==> src/rtl/mem_sim_pkg.sv <==
// Shared types and constants for the memory-timing simulation blocks.
package mem_sim_pkg;

    // Wait-timer FSM states.
    typedef enum logic [1:0] {
        IDLE  = 2'd0,
        COUNT = 2'd1,
        DONE  = 2'd2
    } timer_state_t;

    // CPU clocks per DIMM clock on the reference platform.
    localparam int CPU_PER_DIMM = 2;

    // CPU clock period in femtoseconds (3.2 GHz).
    localparam int CPU_PERIOD_FS = 312500;

endpackage

==> src/rtl/dimm_phase_gen.sv <==
// DIMM clock phase generator: divides enabled CPU clocks by DIV, emits a
// registered one-clock tick per completed DIMM cycle and counts those ticks.
module dimm_phase_gen #(
    parameter int DIV   = 2,
    parameter int CNT_W = 64
) (
    input  logic             clock,
    input  logic             reset,
    input  logic             run,
    output logic             tick_edge,
    output logic             dimm_tick,
    output logic [CNT_W-1:0] dimm_cycles
);

    localparam int PH_W = (DIV > 2) ? $clog2(DIV) : 1;
    localparam logic [PH_W-1:0] LAST = PH_W'(DIV - 1);

    logic [PH_W-1:0] phase;

    // Combinational "this enabled edge completes a DIMM cycle"; the timer FSM
    // uses it so its decrement lines up with the registered dimm_tick.
    assign tick_edge = run && (phase == LAST);

    // Advance phase on enabled edges; tick and count on the wrap edge.
    always_ff @(posedge clock or posedge reset) begin
        if (reset) begin
            phase       <= '0;
            dimm_tick   <= 1'b0;
            dimm_cycles <= '0;
        end else if (run) begin
            dimm_tick <= tick_edge;
            if (tick_edge) begin
                phase       <= '0;
                dimm_cycles <= dimm_cycles + CNT_W'(1);
            end else begin
                phase <= phase + PH_W'(1);
            end
        end else begin
            dimm_tick <= 1'b0;
        end
    end

endmodule

==> src/rtl/dimm_cycle_timer.sv <==
// DIMM cycle timer: counts enabled CPU clocks and DIMM cycles, and times
// waits of wait_len DIMM cycles with an IDLE/COUNT/DONE FSM.
// enable is active-low: 0 runs the block, 1 freezes all state.
module dimm_cycle_timer
    import mem_sim_pkg::*;
#(
    parameter int DIV    = CPU_PER_DIMM,
    parameter int CNT_W  = 64,
    parameter int WAIT_W = 8
) (
    input  logic              clock,
    input  logic              reset,
    input  logic              enable,
    input  logic              start,
    input  logic [WAIT_W-1:0] wait_len,
    output logic              dimm_tick,
    output logic [CNT_W-1:0]  cpu_cycles,
    output logic [CNT_W-1:0]  dimm_cycles,
    output logic              busy,
    output logic              done,
    output timer_state_t      state_dbg
);

    generate
        if (DIV < 2) begin : g_bad_div
            $fatal(1, "dimm_cycle_timer: DIV must be at least 2");
        end
    endgenerate

    logic              run;
    logic              tick_edge;
    timer_state_t      state;
    timer_state_t      next_state;
    logic [WAIT_W-1:0] remaining;
    logic [WAIT_W-1:0] remaining_next;
    logic              busy_next;
    logic              done_next;

    assign run       = ~enable;
    assign state_dbg = state;

    dimm_phase_gen #(
        .DIV   (DIV),
        .CNT_W (CNT_W)
    ) u_phase (
        .clock       (clock),
        .reset       (reset),
        .run         (run),
        .tick_edge   (tick_edge),
        .dimm_tick   (dimm_tick),
        .dimm_cycles (dimm_cycles)
    );

    // State, remaining count, registered status outputs and CPU cycle counter.
    always_ff @(posedge clock or posedge reset) begin
        if (reset) begin
            state      <= IDLE;
            remaining  <= '0;
            busy       <= 1'b0;
            done       <= 1'b0;
            cpu_cycles <= '0;
        end else begin
            state     <= next_state;
            remaining <= remaining_next;
            busy      <= busy_next;
            done      <= done_next;
            if (run) begin
                cpu_cycles <= cpu_cycles + CNT_W'(1);
            end
        end
    end

    // Next state and remaining count. A tick landing on the load edge counts
    // toward the wait, so the load already takes it off; a wait that this
    // empties goes straight to DONE.
    always_comb begin
        next_state     = state;
        remaining_next = remaining;
        case (state)
            IDLE: begin
                if (start) begin
                    if (wait_len == '0) begin
                        next_state = DONE;
                    end else begin
                        remaining_next = wait_len - WAIT_W'(tick_edge);
                        next_state     = (remaining_next == '0) ? DONE : COUNT;
                    end
                end
            end
            COUNT: begin
                if (tick_edge) begin
                    remaining_next = remaining - WAIT_W'(1);
                    if (remaining == WAIT_W'(1)) begin
                        next_state = DONE;
                    end
                end
            end
            DONE:    next_state = IDLE;
            default: next_state = IDLE;
        endcase
        if (!run) begin
            next_state     = state;
            remaining_next = remaining;
        end
    end

    // Status outputs follow the state being entered; done drops on frozen edges.
    always_comb begin
        busy_next = (next_state == COUNT);
        done_next = run && (next_state == DONE);
    end

endmodule

==> config.mk <==
export PLATFORM = asap7
export DESIGN_NAME = dimm_cycle_timer
export DESIGN_NICKNAME = d
export VERILOG_FILES = /design/src/rtl/mem_sim_pkg.sv /design/src/rtl/dimm_phase_gen.sv /design/src/rtl/dimm_cycle_timer.sv
export SDC_FILE = /design/constraint.sdc
export NUM_CORES = 1
export LEC_CHECK = 0
export BUFFER_PORTS_ARGS = -buffer_cell BUFx3_ASAP7_75t_R
export CORE_MARGIN = 0.75
export CORE_UTILIZATION = 55
export CORNER = WC
export CTS_CLUSTER_DIAMETER = 15
export DETAILED_ROUTE_END_ITERATION = 10
export PLACE_DENSITY = 0.8
export SLEW_MARGIN = 20
export SYNTH_ARGS = -nofsm -noshare
export SYNTH_HDL_FRONTEND = slang
export SYNTH_HIERARCHICAL = 1
export SYNTH_MINIMUM_KEEP_SIZE = 0
export SYNTH_SLANG_ARGS = --single-unit
==> constraint.sdc <==
# times in ps, capacitances in fF
create_clock -name clock -period 800 [get_ports clock]
set_input_delay 160 -clock clock [delete_from_list [all_inputs] [get_ports clock]]
set_output_delay 160 -clock clock [all_outputs]
set_load 2 [all_outputs]
==> results.cfg, run 1 <==
[clocking]
post-cts-setup-buffer-count = 0
cts.path.max_buffers = 2
h-tree-depth = 4
numCtsBuffers = 17
clkLatencyLatePin_ps = 123
cts_sinks = 142
cts-resized-gates = 0
clkTransAtPathRegs_ps = 23
cts_hold_buf = 0
clock-root-buffer = BUFx4
cts_tree = done

[critical_path]
end_kind = register
arrival_ps = 734
worstSetupStartpoint = cpu_cycles[0]
reg2reg_to = cpu_cycles[57]
reg2reg_slack_ps = 154
crit_chain = OR5x1 > OR5x1 > OR3x1 > BUFx2 > OR3x1 > OR4x1 > XNOR2x2
slowest_stage = DFFASRHQNx1
start_kind = register
required_ps = 888
critPathMaxFanout = 8
r2r_cells = 7
worstSetupEndpoint = cpu_cycles[57]
cpPeakStageDelay_ps = 110
rr_startpoint = cpu_cycles[0]
cp_num_buf_inv = 1
crit_cells = 7
critPathTopFamily = simple AND/OR/NAND/NOR gates
path_class = register to register

[floorplan]
die_x_um = 15.6
initial_core_util_pct = 56.3
rows = 51
die_h_um = 15.6
pin_count = 145
die-area_um2 = 242
core-area_um2 = 193

[timing]
fin_setup_tns_ps = 0
worst_slew_pin_slew_ps = 214
skew_ps = 9.20
setup_viol = 0
rsz0062_at_grt = no
max_slew_margin_pct = 33.3
fmax_mhz = 1550
slew_violations = 0
min_period_ps = 646
hold_viol_final = 0
layout_setup_ws_ps = 154
period_share_pct = 80.7

[place]
dp_hpwl_um = 1590
globalplace.congestion = 0.579
dp_slack_ps = 84.8
portBuffers = 144

[yosys]
syn_area_per_cell_um2 = 0.153
syn_area_um2 = 109
synthTopCellsByArea = DFFASRHQNx1 49%, XNOR2x2 16%, OR4x1 6.0%
ys_types = 28
yosysTopAreaCellShare_pct = 49.5
synth_fa_ha_area_share_pct = 0
yosys.area_share.simple_pct = 21.5
synthXorXnorAreaFrac_pct = 17.1
synth_common_cells = 147 x INVx1, 142 x DFFASRHQNx1, 108 x XNOR2x2
yosysSeqAreaShare_pct = 49.5
synth_cells = 710
yosysMostFrequentCell = INVx1
async_reset_ff_share_pct = 100
synth_compound_area_share_pct = 5.02
synth_ff_type = DFFASRHQNx1
synth_comb_area_leader = simple AND/OR/NAND/NOR gates
ys_ff_latch = 142
ys_warn_count = 33
yosysTopAreaCell = DFFASRHQNx1

[global_route]
grt_pass1_vias = 6983
grt_max_degree = 57
grt_pass1_wl_um = 3400
grt-ovfl-total = 0
gr-usage-all-layers_pct = 10.7

[detailed_routing]
drt_iter0_markers = 187
wl_um = 2100
wl_per_cell_um = 1.87
ant_nets = 0
dr_total_vias = 7789
wl_m3_um = 1040
m2_length_um = 747
drc = 0
vias_per_cell = 6.95
dr_wl_m4_um = 254
firstDrtPassIters = 4

[pwr]
vdd_drop_max_mv = 1.51
p_leak_nw = 1200
powerDensity_mw_per_mm2 = 3420

[layout]
drive_gt1_share_pct = 33.6
syn_to_final_growth_pct = 24.3
diodes = 0
final_nets = 1018

[hold_path]
hp-class = input pin to asynchronous set/reset pin

[flow_run]
cap_violations = 0

[status]
status = finished clean
==> flip-flops by register name, summed over array words and instances, names as in the netlist <==
signal and cells:
busy 1, cpu_cycles 64, done 1, remaining 8, state_dbg 2, u_phase/dimm_cycles 64, u_phase/dimm_tick 1, u_phase/phase 1
==> how the worst min path moves through the flow <==
stage	start	end	slack, ps	cells after the start
6_report	reset	cpu_cycles[45]	53	2
5_1_grt	reset	cpu_cycles[45]	47	2
4_1_cts	enable	state_dbg[1]	72	2
3_5_place_dp	remaining[3]	remaining[3]	89	1
3_3_place_gp	remaining[3]	remaining[3]	89	1
2_1_floorplan	remaining[3]	remaining[3]	84	1
==> layer usage <==
layer / GRT usage [%] / vias up / part of all wire [%]
M1: - / 2813 / -
M2: 26.2 / 4289 / 36
M3: 20.8 / 594 / 49
M4: 3.18 / 93 / 12
M5: 2.47 / 0 / 2.7
M6: 0 / 0 / 0
M7: 0 / - / 0
==> kinds of logic after synthesis <==
kind of cell | Yosys count
flops | 142
compound gates | 47
simple gates | 244
xor+xnor | 116
buf+inv | 159
other cells | 2
==> layout by cell type, fill, tap and decap left out, types with 5 or more instances in the layout <==
| cell | count |
|---|---|
| OR5x1 | 38 |
| OR2x2 | 22 |
| INVx1 | 145 |
| OR3x1 | 64 |
| OR4x1 | 64 |
| XNOR2x2 | 108 |
| BUFx10 | 17 |
| DFFASRHQNx1 | 142 |
| BUFx3 | 144 |
| NAND2x1 | 7 |
| OAI21x1 | 20 |
| AND3x1 | 7 |
| NOR2x1 | 17 |
| INVx4 | 5 |
| TIEHIx1 | 142 |
| AND2x2 | 21 |
| AO21x1 | 7 |
==> where the power goes <==
| group | leakage [nW] | switching (W) | total, W | internal (W) |
|---|---|---|---|---|
| clock | 95.4 | 0.0000675 | 0.000151 | 0.0000831 |
| combinational | 752 | 0.0000545 | 0.000118 | 0.0000624 |
| sequential | 356 | 0.0000272 | 0.000194 | 0.000167 |
==> final cells by class <==
| type | count | area, um^2 |
|---|---|---|
| multi-input cells | 407 | 47.6 |
| fillers | 986 | 58.0 |
| inverters | 147 | 6.49 |
| tie cells | 142 | 6.21 |
| flip-flops and latches | 142 | 53.8 |
| clock buffers | 20 | 3.82 |
| well taps | 102 | 2.97 |
| repair buffers | 149 | 13.4 |
| clock inverters | 11 | 1.04 |
==> stage by stage <==
| step | total power [W] | hold WS [ps] | util, % | instance area [um^2] | cells |
|---|---|---|---|---|---|
| after floorplan | 0.000274 | 83.9 | - | 115 | 850 |
| after global placement | 0.000313 | 89.4 | 67.2 | 130 | 1087 |
| after detailed placement | 0.000314 | 89.0 | 67.2 | 130 | 1087 |
| after CTS | 0.000464 | 72.0 | 69.7 | 135 | 1118 |
| after global routing | 0.000477 | 47.0 | 70.0 | 135 | 1120 |
| final | 0.000463 | 53.4 | 70.0 | 135 | 1120 |
No activity file was read; power rests on OpenSTA's default activity.
==> run 2, diff against run 1 <==
clock period = 650 ps   (was 800 ps; I/O delays follow)
==> run 2 against run 1 <==
Effect of this change: clock power grew 31%; total power increased by 26%; die area unchanged; critical path depth fell by 1; hold slack worse by 29 ps; critical endpoint is now cpu_cycles[47]; largest power group unchanged.
==> results.cfg, run 2 (synthesis gave the netlist of run 1 again) <==
[flow_run]
cap_violations = 0

[layout]
layout_common_cells = 145 x INVx1, 144 x BUFx3, 142 x DFFASRHQNx1, 142 x TIEHIx1, 108 x XNOR2x2
syn_to_final_growth_pct = 27.0
reg_top3 = cpu_cycles (64), u_phase/dimm_cycles (64), remaining (8)
mostFrequentLayoutCell = INVx1
diodes = 0
final_nets = 1032
drive_gt1_share_pct = 34.6
layout.cells.non_filler = 1135
fillCellCount = 977

[timing]
period_share_pct = 90.5
worst_slew_pin_slew_ps = 169
fmax_mhz = 1700
skew_ps = 9.00
min_period_ps = 588
max_slew_margin_pct = 47.3
hold_viol_final = 0
setup_viol = 0
slew_violations = 0
fin_setup_tns_ps = 0
rsz0062_at_grt = no

[floorplan]
core-area_um2 = 193
die_h_um = 15.6
pin_count = 145
initial_core_util_pct = 56.3
die_x_um = 15.6
die-area_um2 = 242
rows = 51

[global_route]
gr-usage-all-layers_pct = 10.6
grt-ovfl-total = 0
grt_pass1_vias = 6888
grt_max_degree = 57
grt_pass1_wl_um = 3350

[detailed_routing]
firstDrtPassIters = 4
drc = 0
vias_per_cell = 6.87
ant_nets = 0
wl_um = 2100
drt_iter0_markers = 219
dr_total_vias = 7798
wl_per_cell_um = 1.85

[critical_path]
critPathMaxFanout = 9
required_ps = 740
end_kind = register
slowest_stage = DFFASRHQNx1
path_class = register to register
start_kind = register
crit_chain = OR5x1 > OR5x1 > OR3x1 > OR4x1 > OR4x1 > XNOR2x2
arrival_ps = 678
cpPeakStageDelay_ps = 110

[pwr]
p_leak_nw = 1240
pwr-share-comb_pct = 25.1
power_w = 0.000584
powerDensity_mw_per_mm2 = 4220
internal-power_w = 0.000390
sw_frac_of_total_pct = 33.0
switching_power_w = 0.000193
clockPowerShare_pct = 34.0
seqPwrFrac_pct = 40.9
vdd_drop_max_mv = 1.90

[place]
globalplace.congestion = 0.587
post-place-cells = 1099
dp_hpwl_um = 1610
portBuffers = 144

[clocking]
post-cts-setup-buffer-count = 0
clkLatencyLatePin_ps = 125
cts_hold_buf = 0
clkTransAtPathRegs_ps = 24
clock-root-buffer = BUFx4
cts.path.max_buffers = 2
h-tree-depth = 4
numCtsBuffers = 17
cts_tree = done
cts_sinks = 142
cts-resized-gates = 0

[status]
status = finished clean

[hold_path]
hp-class = input pin to asynchronous set/reset pin
[run 2: cell types whose count changed in the layout (fill, tap and decap cells not counted), moves of 2 or more]
| cell | change |
|---|---|
| BUFx2 | +9 |
| INVx6 | +3 |
| BUFx12f | +2 |
| INVx5 | -2 |
| CKINVDCx5p33 | +3 |
| INVx4 | -3 |
| CKINVDCx6p67 | +2 |
[run 2: worst max-delay path: cells and delay by family, from the launching register on]
| kind | cells | cell delay (ps) |
|---|---|---|
| XOR/XNOR | 1 | 45 |
| flip-flops | 1 | 110 |
| AND/OR/NAND/NOR | 5 | 398 |
[run 2: final cells by class]
cell class              count  area, um^2  share of cell area [%]
clock buffers              19        3.78                    2.73
clock inverters            13        2.51                    1.81
inverters                 147        6.49                    4.70
multi-input cells         407        47.6                    34.4
flip-flops and latches    142        53.8                    39.0
well taps                 102        2.97                    2.15
tie cells                 142        6.21                    4.49
repair buffers            163        14.8                    10.7
[run 2: per-layer routing]
| metal | GRT usage (%) | vias up | routed length (um) |
|---|---|---|---|
| M4 | 3.50 | 98 | 259 |
| M6 | 0 | 0 | 0 |
| M7 | 0 | - | 0 |
| M1 | - | 2841 | - |
| M2 | 25.7 | 4275 | 749 |
| M5 | 3.18 | 0 | 65 |
| M3 | 20.1 | 584 | 1020 |
[run 2: per-stage QoR]
stage	hold slack [ps]	utilization [%]	setup slack (ps)	instance area (um^2)
6_report	24.3	71.5	61.8	138
5_1_grt	17.6	71.5	52.0	138
4_1_cts	40.4	71.0	62.2	137
3_5_place_dp	89.7	67.7	22.1	131
3_3_place_gp	89.7	67.7	23.9	131
2_1_floorplan	83.9	-	33.4	115
[run 2: path summary, 6_finish.rpt]
| kind | endpoint | cells past startpoint | startpoint | slack [ps] |
|---|---|---|---|---|
| max | cpu_cycles[47] | 6 | cpu_cycles[0] | 62 |
| min reg2reg | remaining[3] | 1 | remaining[3] | 90 |
| max reg2reg | cpu_cycles[47] | 6 | cpu_cycles[0] | 62 |
| min in group clock | state_dbg[1] | 2 | enable | 43 |
| min | cpu_cycles[7] | 2 | reset | 24 |
| max in group asynchronous | u_phase/dimm_cycles[21] | 4 | reset | 467 |
[run 2: power groups by stage]
stage          sequential [W]  clock, W  combinational (W)
4_1_cts              0.000238  0.000200           0.000146
3_3_place_gp         0.000241         0           0.000144
2_1_floorplan        0.000235         0           0.000102
6_report             0.000239  0.000198           0.000147
3_5_place_dp         0.000242         0           0.000145
5_1_grt              0.000241  0.000208           0.000155
==> run 3, diff against run 2 <==
CORE_UTILIZATION = 40   (was 55)
PLACE_DENSITY = 0.62   (was 0.8)
SETUP_SLACK_MARGIN = 15.0   (was not set)
==> run 3 against run 2 <==
Effect of this change: utilization decreased by 20 points; hold slack improved by 31 ps; critical path depth increased by 1; global-route usage decreased by 2.1 points; final cell count increased by 2.0%; via count decreased by 1.9%; combinational power about the same; total power decreased by 1.6%; count of clock-buffer cells in the layout increased by 1; critical endpoint is now cpu_cycles[57]; highest routed layer unchanged.
==> results.cfg, run 3 (synthesis gave the netlist of run 1 again) <==
[clocking]
clock-root-buffer = BUFx4
clkLatencyLatePin_ps = 124
post-cts-setup-buffer-count = 0
cts-resized-gates = 0
cts_tree = done
h-tree-depth = 4
clkTransAtPathRegs_ps = 24
cts_sinks = 142
cts_hold_buf = 0
numCtsBuffers = 17
cts.path.max_buffers = 2

[pwr]
powerDensity_mw_per_mm2 = 4190
seqPwrFrac_pct = 41.5
switching_power_w = 0.000185
vdd_drop_max_mv = 1.77
internal-power_w = 0.000388
power_w = 0.000574
pwr-share-comb_pct = 25.5
p_leak_nw = 1220
clockPowerShare_pct = 33.0
sw_frac_of_total_pct = 32.2

[global_route]
gr-usage-all-layers_pct = 8.46
grt_pass1_wl_um = 3540
grt-ovfl-total = 0
grt_max_degree = 44
grt_pass1_vias = 7034

[critical_path]
reg2reg_to = cpu_cycles[57]
critPathMaxFanout = 7
rr_startpoint = cpu_cycles[0]
end_kind = register
arrival_ps = 690
path_class = register to register
r2r_cells = 7
reg2reg_slack_ps = 50
start_kind = register
required_ps = 739

[detailed_routing]
wl_um = 2220
dr_total_vias = 7647
ant_nets = 0
wl_per_cell_um = 1.92
drt_iter0_markers = 133
firstDrtPassIters = 3
drc = 0
vias_per_cell = 6.60

[floorplan]
rows = 60
initial_core_util_pct = 40.8
core-area_um2 = 267
pin_count = 145
die-area_um2 = 324
die_h_um = 18.0
die_x_um = 18.0

[layout]
drive_gt1_share_pct = 34.9
layout_common_cells = 145 x INVx1, 145 x BUFx3, 142 x DFFASRHQNx1, 142 x TIEHIx1, 108 x XNOR2x2
fillCellCount = 1453
diodes = 0
reg_top3 = cpu_cycles (64), u_phase/dimm_cycles (64), remaining (8)
syn_to_final_growth_pct = 25.9
final_nets = 1038

[timing]
fin_setup_tns_ps = 0
min_period_ps = 600
worst_slew_pin_slew_ps = 203
skew_ps = 9.46
max_slew_margin_pct = 36.4
fmax_mhz = 1670
hold_viol_final = 0
period_share_pct = 92.3
slew_violations = 0
rsz0062_at_grt = no
setup_viol = 0

[place]
dp_hpwl_um = 1710
portBuffers = 144
globalplace.congestion = 0.544

[status]
status = finished clean

[hold_path]
hp-class = input pin to asynchronous set/reset pin

[flow_run]
cap_violations = 0
run 3: cell types whose count changed in the layout (fill, tap and decap cells not counted), sizes merged:
cell | previous run | this run
BUF | 182 | 189
CKINVDC | 5 | 0
INV | 155 | 158
run 3: worst max-delay path by stage:
stage	startpoint	end	slack, ps
6_report	cpu_cycles[0]	cpu_cycles[57]	50
5_1_grt	cpu_cycles[0]	cpu_cycles[57]	33
4_1_cts	cpu_cycles[0]	cpu_cycles[57]	47
2_1_floorplan	enable	remaining[7]	33
3_5_place_dp	enable	cpu_cycles[57]	19
3_3_place_gp	enable	cpu_cycles[57]	25
run 3: through the flow:
stage          utilization [%]  cells  instance area, um^2  setup WS (ps)  hold slack [ps]
5_1_grt                   51.4   1158                  137           33.2             51.1
6_report                  51.4   1158                  137           49.9             55.4
4_1_cts                   51.4   1158                  137           47.0             53.4
2_1_floorplan                -    850                  115           33.4             83.9
3_5_place_dp              49.5   1127                  132           19.2             91.8
3_3_place_gp              49.5   1127                  132           24.8             89.8
run 3: cell type report:
| cell class | instances | area [um^2] | share of cell area, % |
|---|---|---|---|
| clock buffer | 20 | 3.92 | 2.86 |
| multi-input combinational | 407 | 47.6 | 34.7 |
| sequential | 142 | 53.8 | 39.3 |
| timing repair buffer | 169 | 14.5 | 10.6 |
| inverter | 147 | 6.49 | 4.74 |
| tap | 120 | 3.50 | 2.55 |
| tie | 142 | 6.21 | 4.53 |
| clock inverter | 11 | 1.02 | 0.745 |
run 3: routing by layer:
metal  wire, um  global-route usage [%]  part of all wire [%]
M6            0                       0                     0
M7            0                       0                     0
M2          867                    20.3                    39
M3         1100                    16.8                    49
M4          197                    2.30                   8.9
M5           60                    2.17                   2.7
run 3: power by group through the flow:
stage / Combinational (W) / Sequential (W) / Clock [W]
after global routing: 0.000155 / 0.000241 / 0.000200
after floorplan: 0.000102 / 0.000235 / 0
after CTS: 0.000148 / 0.000238 / 0.000193
final: 0.000147 / 0.000238 / 0.000190
after global placement: 0.000147 / 0.000241 / 0
after detailed placement: 0.000148 / 0.000241 / 0
run 3: critical path, stage by stage, from the launching register on:
cell         delay [ps]
DFFASRHQNx1         111
OR5x1                85
OR5x1                80
OR3x1                63
BUFx2                51
OR3x1                65
OR4x1                65
XNOR2x2              45
